<file path="config.mk">
export PLATFORM = ihp-sg13g2
export DESIGN_NAME = dev_uart_rx
export DESIGN_NICKNAME = d
export VERILOG_FILES = /design/src/rtl/dev_uart_rx.sv
export SDC_FILE = /design/constraint.sdc
export NUM_CORES = 1
export LEC_CHECK = 0
export BUFFER_PORTS_ARGS = -buffer_cell sg13g2_buf_2
export CAP_MARGIN = 0
export CORE_ASPECT_RATIO = 0.75
export CORE_MARGIN = 20
export CORE_UTILIZATION = 31
export CTS_CLUSTER_DIAMETER = 100
export CTS_CLUSTER_SIZE = 4
export DETAILED_ROUTE_END_ITERATION = 6
export GPL_TIMING_DRIVEN = 0
export PLACE_DENSITY = 0.51
export SLEW_MARGIN = 0
export SYNTH_ARGS = -nofsm -noshare
export SYNTH_HDL_FRONTEND = slang
export SYNTH_SLANG_ARGS = --single-unit
</file>
<file path="constraint.sdc">
create_clock -name CLK -period 1.25 [get_ports CLK]
set_clock_uncertainty 0.15 [all_clocks]
set_input_delay 0 -clock CLK [delete_from_list [all_inputs] [get_ports CLK]]
set_output_delay 0 -clock CLK [all_outputs]
set_load 0.005 [all_outputs]
</file>
<file path="src/rtl/dev_uart_rx.sv">
// dev_uart_rx: 8N1 UART receiver (LSB first, idle high), oversampled by an
// external TIC strobe running at OVS x baud. Start and stop bits are sampled
// at mid bit; each completed byte is offered on RX_DATA with RX_VLD/RX_ACK.
//
// Handshake: RX_VLD is a level that rises when a byte completes and stays
// high until a CLK edge with RX_ACK=1; RX_DATA/RX_FERR are stable while
// RX_VLD=1 unless a newer byte completes. RX_ACK while RX_VLD=0 is ignored.
// A byte completing on the same edge as RX_ACK replaces the acknowledged one
// and keeps RX_VLD high; a byte completing while RX_VLD=1 without RX_ACK
// overwrites the pending byte and sets the sticky RX_OVR.
`timescale 1ns/1ps

module dev_uart_rx #(
    parameter int OVS         = 16,
    parameter int SYNC_STAGES = 2
) (
    input  logic       CLK,
    input  logic       RST,
    input  logic       TIC,
    input  logic       RxD,
    output logic [7:0] RX_DATA,
    output logic       RX_VLD,
    input  logic       RX_ACK,
    output logic       RX_FERR,
    output logic       RX_OVR,
    output logic       RX_BUSY,
    output logic [2:0] dbg_state
);

    // The oversample counter holds (count - 1), so a count running 1..OVS
    // fits in clog2(OVS) bits.
    localparam int CW = $clog2(OVS);
    localparam logic [CW-1:0] HALF_M1 = CW'(OVS / 2 - 1);
    localparam logic [CW-1:0] FULL_M1 = CW'(OVS - 1);

    typedef enum logic [2:0] {
        S_IDLE  = 3'd0,
        S_START = 3'd1,
        S_DATA  = 3'd2,
        S_STOP  = 3'd3,
        S_BREAK = 3'd4
    } state_t;

    state_t                 state, state_nxt;
    logic [CW-1:0]          ovs_cnt, ovs_cnt_nxt;
    logic [2:0]             bit_cnt, bit_cnt_nxt;
    logic [7:0]             shreg, shreg_nxt;
    logic                   done;
    logic [SYNC_STAGES-1:0] sync_q;
    logic                   rxs;

    assign rxs       = sync_q[SYNC_STAGES-1];
    assign RX_BUSY   = (state != S_IDLE);
    assign dbg_state = state;

    // RxD synchroniser, preset to the idle-high line level, runs every CLK.
    always_ff @(posedge CLK or posedge RST) begin
        if (RST) sync_q <= '1;
        else     sync_q <= {sync_q[SYNC_STAGES-2:0], RxD};
    end

    // Frame state and counters; reset aborts any frame in flight.
    always_ff @(posedge CLK or posedge RST) begin
        if (RST) begin
            state   <= S_IDLE;
            ovs_cnt <= '0;
            bit_cnt <= '0;
            shreg   <= '0;
        end else begin
            state   <= state_nxt;
            ovs_cnt <= ovs_cnt_nxt;
            bit_cnt <= bit_cnt_nxt;
            shreg   <= shreg_nxt;
        end
    end

    // Next-state logic; nothing moves unless TIC is high.
    always_comb begin
        state_nxt   = state;
        ovs_cnt_nxt = ovs_cnt;
        bit_cnt_nxt = bit_cnt;
        shreg_nxt   = shreg;
        done        = 1'b0;
        if (TIC) begin
            case (state)
                S_IDLE: begin
                    if (!rxs) begin
                        state_nxt   = S_START;
                        ovs_cnt_nxt = '0;
                    end
                end
                S_START: begin
                    if (ovs_cnt == HALF_M1) begin
                        ovs_cnt_nxt = '0;
                        bit_cnt_nxt = '0;
                        // A line back high at mid start bit was only a glitch.
                        state_nxt   = rxs ? S_IDLE : S_DATA;
                    end else begin
                        ovs_cnt_nxt = ovs_cnt + CW'(1);
                    end
                end
                S_DATA: begin
                    if (ovs_cnt == FULL_M1) begin
                        shreg_nxt   = {rxs, shreg[7:1]};
                        bit_cnt_nxt = bit_cnt + 3'd1;
                        ovs_cnt_nxt = '0;
                        if (bit_cnt == 3'd7) state_nxt = S_STOP;
                    end else begin
                        ovs_cnt_nxt = ovs_cnt + CW'(1);
                    end
                end
                S_STOP: begin
                    if (ovs_cnt == FULL_M1) begin
                        done        = 1'b1;
                        ovs_cnt_nxt = '0;
                        bit_cnt_nxt = '0;
                        // A low stop bit means a break: wait for the line to recover.
                        state_nxt   = rxs ? S_IDLE : S_BREAK;
                    end else begin
                        ovs_cnt_nxt = ovs_cnt + CW'(1);
                    end
                end
                S_BREAK: begin
                    if (rxs) state_nxt = S_IDLE;
                end
                default: begin
                    state_nxt   = S_IDLE;
                    ovs_cnt_nxt = '0;
                    bit_cnt_nxt = '0;
                end
            endcase
        end
    end

    // Output byte register and handshake; a completing byte wins over RX_ACK.
    always_ff @(posedge CLK or posedge RST) begin
        if (RST) begin
            RX_DATA <= 8'h00;
            RX_VLD  <= 1'b0;
            RX_FERR <= 1'b0;
            RX_OVR  <= 1'b0;
        end else if (done) begin
            RX_DATA <= shreg;
            RX_VLD  <= 1'b1;
            RX_FERR <= ~rxs;
            RX_OVR  <= (RX_VLD & ~RX_ACK) | (RX_OVR & ~RX_ACK);
        end else if (RX_ACK && RX_VLD) begin
            RX_VLD  <= 1'b0;
            RX_OVR  <= 1'b0;
        end
    end

endmodule

</file>
==> results of run 1 <==
==> flip-flops by register name (all words and copies together), names as in the netlist <==
| signal | count |
|---|---|
| RX_VLD | 1 |
| ovs_cnt | 4 |
| RX_DATA | 8 |
| sync_q | 2 |
| dbg_state | 3 |
| shreg | 8 |
| RX_OVR | 1 |
| bit_cnt | 3 |
| RX_FERR | 1 |
==> stage by stage <==
step | hold WS [ns] | instance area (µm²) | TNS (ns) | util (%)
6_report | 0.0290 | 3310 | 0 | 40.8
5_1_grt | 0.0379 | 3310 | 0 | 40.8
4_1_cts | 0.0142 | 3230 | 0 | 39.7
3_5_place_dp | -0.0398 | 2940 | -3.54 | 36.2
3_3_place_gp | -0.0386 | 2860 | 0 | 35.2
2_1_floorplan | -0.0992 | 2700 | 0 | -
==> cell type report <==
class | count | area, µm² | area share [%]
flip-flops and latches | 31 | 1530 | 46.1
multi-input cells | 85 | 965 | 29.1
repair buffers | 46 | 464 | 14.0
plain buffers | 6 | 185 | 5.58
clock buffers | 9 | 131 | 3.94
inverters | 6 | 34.5 | 1.04
clock inverters | 1 | 5.44 | 0.164
==> path summary, 6_finish.rpt <==
check | from | endpoint | slack [ns] | cells past startpoint
setup / recovery | ovs_cnt[3] | RX_DATA[3] | 0.05 | 5
hold / removal | RST | ovs_cnt[3] | 0.03 | 3
setup reg to reg | ovs_cnt[3] | RX_DATA[3] | 0.05 | 5
hold reg to reg | sync_q[0] | sync_q[1] | 0.04 | 0
max in group asynchronous | RST | RX_OVR | 0.59 | 4
min in group CLK | TIC | dbg_state[2] | 0.03 | 4
==> cell usage in the layout (no fill, tap or decap) <==
master	count
nand3_1	3
xnor2_1	1
dlygate4sd3_1	4
or3_1	1
mux2_1	16
nor4_1	2
a21oi_1	4
inv_1	6
and4_2	1
o21ai_1	15
or2_1	2
buf_4	10
dfrbpq_1	25
a22oi_1	1
nor2_2	1
nor2b_1	5
buf_8	7
nor2b_2	1
inv_2	1
nand4_1	1
and4_1	3
dfrbpq_2	6
buf_1	17
buf_16	2
and2_1	2
nor3_1	5
buf_2	21
nand2b_2	1
nand2_1	6
and3_1	2
nand2b_1	7
nor2_1	3
a21o_1	2
==> critical path, cell delays in order, from the launching register on <==
cell,delay [ns]
dfrbpq_2,0.21
and4_1,0.20
and4_2,0.20
buf_8,0.08
buf_8,0.08
mux2_1,0.16
==> routing by layer <==
| layer | GRT usage [%] | vias to the layer above |
|---|---|---|
| Metal5 | 0 | - |
| Metal4 | 0 | 0 |
| Metal3 | 5.86 | 13 |
| Metal2 | 9.54 | 516 |
| Metal1 | - | 590 |
==> cells by family (layout without fill, tap and decap cells) <==
kind of cell              Yosys count  count (layout)
muxes                              16              16
AOI/OAI and AO/OA                  22              22
xor gates and xnor gates            1               1
DFF                                31              31
and+or+nand+nor                    46              46
buffers and inverters              12              68
==> where the power goes <==
group / switching [µW] / total, µW / internal, µW
clock: 240 / 505 / 265
combinational: 166 / 375 / 208
sequential: 83.3 / 1610 / 1530
==> timing repair <==
item	4_1_cts	5_1_grt
resized for setup	15	3
setup buffers	5	8
endpoints found under the setup margin	22	11
hold buffers	4	0
pin swaps	3	4
endpoints found under the hold margin	9	0
==> results.cfg, run 1 <==
[setup_path]
cp-end-kind = flip-flop
critPathRequiredTime_ns = 1.21
critPathKind = reg2reg
start_kind = flip-flop
crit_fanout = 8
worstPathArrival_ns = 1.16

[placement]
numPortBuffers = 18
placed_cells = 157
gp_congestion = 0.480
post-place-ws_ns = -0.257
place_hpwl_um = 3240

[synthesis]
synth_xor_area_share_pct = 0.538
ys_types = 26
synth_comb_area_leader = simple AND/OR/NAND/NOR gates
ys_ff_latch = 31
syn_area_per_cell_um2 = 21.1
synthTopCellsByCount = dfrbpq_1, mux2_1, o21ai_1
synth.area.top_cells = dfrbpq_1, mux2_1, o21ai_1, buf_8, buf_16
ys.flop_type = dfrbpq_1
yosys_warnings = 1
netlist.area_leader.share_pct = 56.3
yosysMostFrequentCell = dfrbpq_1
synth_compound_area_share_pct = 7.74
synthCells = 128
yosys.area_share.simple_pct = 16.6
synth_top_cell_by_area = dfrbpq_1
syn_area_um2 = 2700
ys_seq_area_share_pct = 56.3
synth_mux_area_share_pct = 10.8
syn-num-nets = 133

[power]
leakagePower_uw = 0.325
ir_worst_vdd_uv = 4480
power_uw = 2490
powerDensity_nw_per_um2 = 751

[sta]
period_minus_slack_ns = 1.20
rsz0062_at_grt = false
hold_violations = 0
min_period_over_period_pct = 96.0
relSlewSlack_pct = 90.9
finalMaxSlewViolations = 0
fin_ws_ns = 0.0499
finalSetupViolations = 0
max_freq_mhz = 833
drv_fanout = 0
worst_slew_pin_slew_ns = 0.228

[clock_tree]
insertion_delay_ns = 0.22
cts-root-buf = buf_4
htree_levels = 3
cts.reportedPaths.clkPinSlew_ns = 0.04
cts_buffer_depth = 2
cts_buffers = 9
cts_tree = done
cts_sinks = 31

[detailed_routing]
wl_metal2_um = 2470
dr.pass1.iters = 4
wl_metal3_um = 1990
vias_per_cell = 6.08
drc = 0
drt_iter0_drc = 70
vias = 1119
wl_metal4_um = 93
antenna_left = 0
wire_per_inst_um = 24.7
wl_um = 4550
top_layer = Metal4

[floorplanning]
coreArea_um2 = 8130
boundaryPins = 20
num_rows = 20
initial_utilization_pct = 33.2
die_w_um = 148
die_y_um = 121
dieArea_um2 = 17800
nWellTaps = 0

[global_routing]
grt_pass1_wl_um = 7160
overflow = 0
antenna_found_initial = 0
first_global_vias = 1134
grt_max_degree = 9
track_usage_pct = 3.72

[finish]
nFillCells = 491
finalNetCount = 190
drive_above_1_share_pct = 27.7
fin_cells = 184
num_antenna_cells = 0
area_growth_pct = 22.9

[outcome]
status = finished clean

[run]
cap_violations = 0

[worst_hold_path]
hp-class = in2async
No activity file was read; power rests on OpenSTA's default activity.
==> inputs of run 2 (changes only) <==
Settings changed: ABC_AREA from default to 1, MAX_ROUTING_LAYER from default to Metal4.
==> run 2 against run 1 <==
  * The run now ends with negative setup slack unresolved
  * Hold slack better by 0.023 ns
  * Critical path depth is 4 higher
  * Synthesized cell count is 23% higher
  * Count of clock-buffer cells in the layout stayed put
  * Flip-flop and latch count stayed put
  * Via count is 5.3% higher
  * Non-clock buffer count is 4 lower
==> results.cfg, run 2 <==
[outcome]
violations = negative setup slack
status = finished with violations

[floorplanning]
nWellTaps = 0
die_y_um = 118
die_w_um = 145
num_rows = 20
boundaryPins = 20
coreArea_um2 = 7870
initial_utilization_pct = 32.3
dieArea_um2 = 17100

[sta]
rsz0062_at_grt = true
period_minus_slack_ns = 1.29
finalMaxSlewViolations = 0
relSlewSlack_pct = 91.2
drv_fanout = 0
min_period_over_period_pct = 103
max_freq_mhz = 776
finalSetupViolations = 6
worst_slew_pin_slew_ns = 0.222
fin_ws_ns = -0.0393
hold_violations = 0

[placement]
place_hpwl_um = 3450
numPortBuffers = 19
placed_cells = 184
gp_congestion = 0.602

[global_routing]
antenna_found_initial = 0
grt_max_degree = 9
overflow = 0
grt_pass1_wl_um = 7500
first_global_vias = 1239
track_usage_pct = 5.59

[power]
p_int_uw = 1920
pwr-share-seq_pct = 61.5
switchingPower_uw = 577
leakagePower_uw = 0.304
clockPowerShare_pct = 20.3
switching_share_pct = 23.1
comb_power_share_pct = 18.2
powerDensity_nw_per_um2 = 764
ir_worst_vdd_uv = 5860

[setup_path]
r2r_end = bit_cnt[0]
crit_start = ovs_cnt[2]
worstPathArrival_ns = 1.24
cp_common_cell = nand2_2
cp-end-kind = flip-flop
critPathKind = reg2reg
cp_slowest_cell = dfrbpq_2
crit_fanout = 7
r2r_start = ovs_cnt[2]
cp_num_cells = 9
worstSetupEndpoint = bit_cnt[0]
critPathRequiredTime_ns = 1.20
start_kind = flip-flop
reg2reg_depth = 9
critical-path-max-stage-delay_ns = 0.20
r2r_setup_slack_ns = -0.04
crit_buf_inv = 2
crit_family = simple AND/OR/NAND/NOR gates
path_cells = nand3_1, buf_2, nor3_2, buf_2, nor2_2, nor2_2, nand2_2, nand2_2, nand2_2

[worst_hold_path]
hp-class = reg2reg
hold_path_depth = 0

[synthesis]
synthCells = 157
yosys_warnings = 1
ys_types = 20
syn_area_per_cell_um2 = 16.2
syn_area_um2 = 2540
synth_comb_area_leader = simple AND/OR/NAND/NOR gates
synthTopCellsByCount = nand2_1, dfrbpq_1, inv_1, o21ai_1, nor2_1
synth.area.top_cells = dfrbpq_1, nand2_1, o21ai_1, inv_1, nor2_1
yosys.area_share.simple_pct = 22.8
ys_ff_latch = 31
syn-num-nets = 162
ys_seq_area_share_pct = 59.7
synth_compound_area_share_pct = 10.6
synth_mux_area_share_pct = 0.713
ys.flop_type = dfrbpq_1
netlist.area_leader.share_pct = 59.7
synth_xor_area_share_pct = 0.571
yosysMostFrequentCell = nand2_1
synth_top_cell_by_area = dfrbpq_1

[finish]
final_common_cell = nand2_1
final_cell_mix = nand2_1, buf_2, dfrbpq_1, inv_1, o21ai_1
utilization_pct = 41.5
num_antenna_cells = 0
drive_above_1_share_pct = 32.4
nFillCells = 497
fin_cells = 213
area_growth_pct = 28.5
reg_top3 = RX_DATA (8), shreg (8), ovs_cnt (4)
finalNetCount = 219

[clock_tree]
cts.reportedPaths.clkPinSlew_ns = 0.04
htree_levels = 3
cts_sinks = 31
cts_tree = done
cts_buffers = 9
insertion_delay_ns = 0.22
cts-root-buf = buf_4
cts_buffer_depth = 2

[detailed_routing]
drt_iter0_drc = 41
dr.pass1.iters = 4
wl_metal2_um = 2620
antenna_left = 0
vias = 1178
wire_per_inst_um = 22.3
wl_metal3_um = 2120
vias_per_cell = 5.53
drc = 0
top_layer = Metal4
wl_um = 4760
wl_metal4_um = 16

[run]
cap_violations = 0
==> run 2: cell count changes after synthesis, sizes merged, moves of 5 or more <==
cell | previous run | this run
inv | 6 | 21
nor2b | 6 | 1
nand2b | 8 | 1
mux2 | 16 | 1
o21ai | 15 | 20
nor2 | 4 | 15
nand2 | 6 | 45
==> run 2: repair_timing <==
action,CTS,global route
gates resized for setup,14,25
pin swaps,4,9
endpoints found under the setup margin,23,29
hold buffers,4,0
endpoints found under the hold margin,9,0
setup buffers,11,6
==> run 2: per-layer routing <==
| metal | vias up | track usage, % |
|---|---|---|
| Metal2 | 533 | 9.82 |
| Metal3 | 6 | 6.58 |
| Metal1 | 639 | - |
| Metal5 | - | - |
| Metal4 | 0 | 0 |
==> run 2: how the worst min path moves through the flow <==
| stage | start | endpoint | slack (ns) |
|---|---|---|---|
| 2_1_floorplan | RxD | sync_q[0] | -0.1 |
| 3_3_place_gp | RxD | sync_q[0] | -0.04 |
| 3_5_place_dp | RxD | sync_q[0] | -0.04 |
| 4_1_cts | sync_q[0] | sync_q[1] | 0.05 |
| 5_1_grt | sync_q[0] | sync_q[1] | 0.06 |
| 6_report | sync_q[0] | sync_q[1] | 0.05 |
==> run 2: area by class of cell <==
type / count / area, µm² / area share (%)
inverter: 21 / 120 / 3.66
buffer: 2 / 59.9 / 1.83
clock buffer: 9 / 131 / 4.00
timing repair buffer: 46 / 492 / 15.0
multi-input combinational: 103 / 934 / 28.6
clock inverter: 1 / 5.44 / 0.167
sequential: 31 / 1530 / 46.7
==> run 2: stage by stage <==
step | power (µW) | hold WS (ns) | area, µm² | TNS, ns | setup WS [ns]
2_1_floorplan | 1790 | -0.0992 | 2540 | 0 | 0.165
3_3_place_gp | 1890 | -0.0387 | 2720 | -0.207 | -0.0358
3_5_place_dp | 1920 | -0.0384 | 2770 | -3.31 | -0.325
4_1_cts | 2490 | 0.0539 | 3090 | -0.00386 | -0.00386
6_report | 2500 | 0.0516 | 3270 | -0.149 | -0.0393
5_1_grt | 2610 | 0.0614 | 3270 | -0.794 | -0.101
==> run 2: power by group through the flow <==
stage	Clock (µW)	Combinational [µW]	Sequential, µW
5_1_grt	560	504	1540
2_1_floorplan	0	256	1530
3_5_place_dp	0	368	1550
6_report	507	455	1540
3_3_place_gp	0	342	1540
4_1_cts	522	433	1530
==> run 2: cell families (layout without fill, tap and decap cells) <==
kind of cell    count (synthesis)  after routing
xor+xnor                        1              1
buf+inv                        23             79
flops                          31             31
simple gates                   72             72
mux                             1              1
compound gates                 29             29
==> inputs of run 3 (changes only) <==
Settings changed: SETUP_SLACK_MARGIN from default to 0.2.
==> run 3 against run 2 <==
  * The flow still finishes with violations (negative setup slack)
  * Fmax is 2.3% higher
  * Routed wire length increased by 4.1%
  * Utilization rose by 2.8 points
  * Design area is 6.8% higher
  * Hold slack worse by 0.0051 ns
  * Clock power increased by 8.9%
  * Sequential share of layout area decreased by 2.9 points
  * Worst setup slack gained 0.029 ns
  * Non-clock buffer count grew 14
  * Critical path type unchanged
  * Critical endpoint is now ovs_cnt[3]
  * Highest routed layer unchanged
==> results.cfg, run 3 (synthesis results as in run 2) <==
[outcome]
status = finished with violations
violations = negative setup slack

[clock_tree]
cts_tree = done
cts_sinks = 31
htree_levels = 3
cts-root-buf = buf_4
cts_buffers = 9
cts_buffer_depth = 2
cts.reportedPaths.clkPinSlew_ns = 0.04
insertion_delay_ns = 0.22

[sta]
period_minus_slack_ns = 1.26
finalMaxSlewViolations = 0
max_freq_mhz = 794
rsz0062_at_grt = true
hold_violations = 0
worst_slew_pin_slew_ns = 0.231
tns_ns = -0.0101
drv_fanout = 0
finalSetupViolations = 1
relSlewSlack_pct = 90.8
fin_ws_ns = -0.0101
min_period_over_period_pct = 101

[finish]
num_antenna_cells = 0
reg_top3 = RX_DATA (8), shreg (8), ovs_cnt (4)
final_common_cell = nand2_1
fin_cells = 232
finalNetCount = 233
drive_above_1_share_pct = 31.5
area_growth_pct = 37.2
final_cell_mix = nand2_1, buf_1, dfrbpq_1, buf_2, inv_1

[detailed_routing]
wl_metal3_um = 2240
drt_iter0_drc = 73
drc = 0
wl_metal4_um = 27
dr.pass1.iters = 4
vias_per_cell = 5.34
wl_um = 4950
wl_metal2_um = 2690
vias = 1239
wire_per_inst_um = 21.3
antenna_left = 0

[setup_path]
crit_family = buffers and inverters
cp-end-kind = flip-flop
r2r_start = ovs_cnt[2]
path_cells = nand3_1, buf_1, buf_1, buf_1, buf_1, buf_1, buf_2, o21ai_1, nand4_1, o21ai_1
cp_common_cell = buf_1
worstPathArrival_ns = 1.20
r2r_setup_slack_ns = -0.01
critPathKind = reg2reg
start_kind = flip-flop
crit_fanout = 2
crit_buf_inv = 6
cp_slowest_cell = dfrbpq_2
reg2reg_depth = 10
critical-path-max-stage-delay_ns = 0.19
r2r_end = ovs_cnt[3]
critPathRequiredTime_ns = 1.19

[global_routing]
grt_max_degree = 9
first_global_vias = 1338
antenna_found_initial = 0
grt_pass1_wl_um = 8110
overflow = 0
track_usage_pct = 5.94

[power]
clockPowerShare_pct = 21.2
switchingPower_uw = 594
leakagePower_uw = 0.290
ir_worst_vdd_uv = 6710
powerDensity_nw_per_um2 = 745
pwr-share-seq_pct = 59.1
power_uw = 2600
comb_power_share_pct = 19.7
switching_share_pct = 22.9
p_int_uw = 2000

[placement]
gp_congestion = 0.603
place_hpwl_um = 3310
numPortBuffers = 19
placed_cells = 184

[floorplanning]
dieArea_um2 = 17100
nWellTaps = 0
die_y_um = 118
num_rows = 20
boundaryPins = 20
coreArea_um2 = 7870
initial_utilization_pct = 32.3
die_w_um = 145

[worst_hold_path]
hp-class = reg2reg
hold_path_depth = 0
min_from = sync_q[0]
holdPathEnd = sync_q[1]

[run]
cap_violations = 0
-- run 3: changes by cell type in the layout (fill, tap and decap cells not counted), sizes merged --
cell	change
buf	+19
-- run 3: power by group through the flow --
stage / Clock [µW] / Sequential [µW] / Combinational, µW
after global placement: 0 / 1550 / 344
after floorplan: 0 / 1540 / 257
final: 552 / 1540 / 512
after global routing: 611 / 1540 / 579
after CTS: 571 / 1540 / 455
after detailed placement: 0 / 1560 / 362
-- run 3: how the worst max path moves through the flow --
stage | start | end | slack, ns | depth (start not counted)
3_5_place_dp | dbg_state[2] | RX_DATA[4] | -0.24 | 8
4_1_cts | ovs_cnt[0] | RX_DATA[4] | 0.04 | 8
2_1_floorplan | ovs_cnt[0] | RX_DATA[1] | 0.19 | 5
5_1_grt | ovs_cnt[1] | bit_cnt[1] | -0.08 | 10
3_3_place_gp | ovs_cnt[0] | RX_DATA[4] | 0.002 | 5
6_report | ovs_cnt[2] | ovs_cnt[3] | -0.01 | 10
-- run 3: metrics by stage --
step,util (%),setup WS [ns],cell area (µm²),hold slack (ns)
finish,44.3,-0.0101,3490,0.0466
floorplan,-,0.186,2560,-0.0992
CTS,43.1,0.0396,3390,0.0484
detailed placement,35.4,-0.242,2790,-0.0398
global placement,34.7,0.00154,2730,-0.0382
global route,44.3,-0.0834,3490,0.0527
-- run 3: repair_timing --
action	CTS	global route
endpoints found under the hold margin	9	0
resized for setup	33	10
hold buffers	4	0
gates cloned	0	0
endpoints found under the setup margin	29	29
setup buffers	22	7
pin swaps	10	8
-- run 3: cell type report --
cell class	instances	area [µm²]
buffer	2	59.9
clock buffer	14	167
timing repair buffer	60	659
clock inverter	1	5.44
fill	502	4390
multi-input combinational	103	942
inverter	21	127
sequential	31	1530
-- run 3: layer usage --
metal | part of all wire, % | track usage, % | vias to the layer above
Metal5 | 0 | - | -
Metal4 | 0.55 | 0 | 0
Metal3 | 45 | 6.76 | 4
Metal2 | 54 | 10.8 | 560
Metal1 | - | - | 675
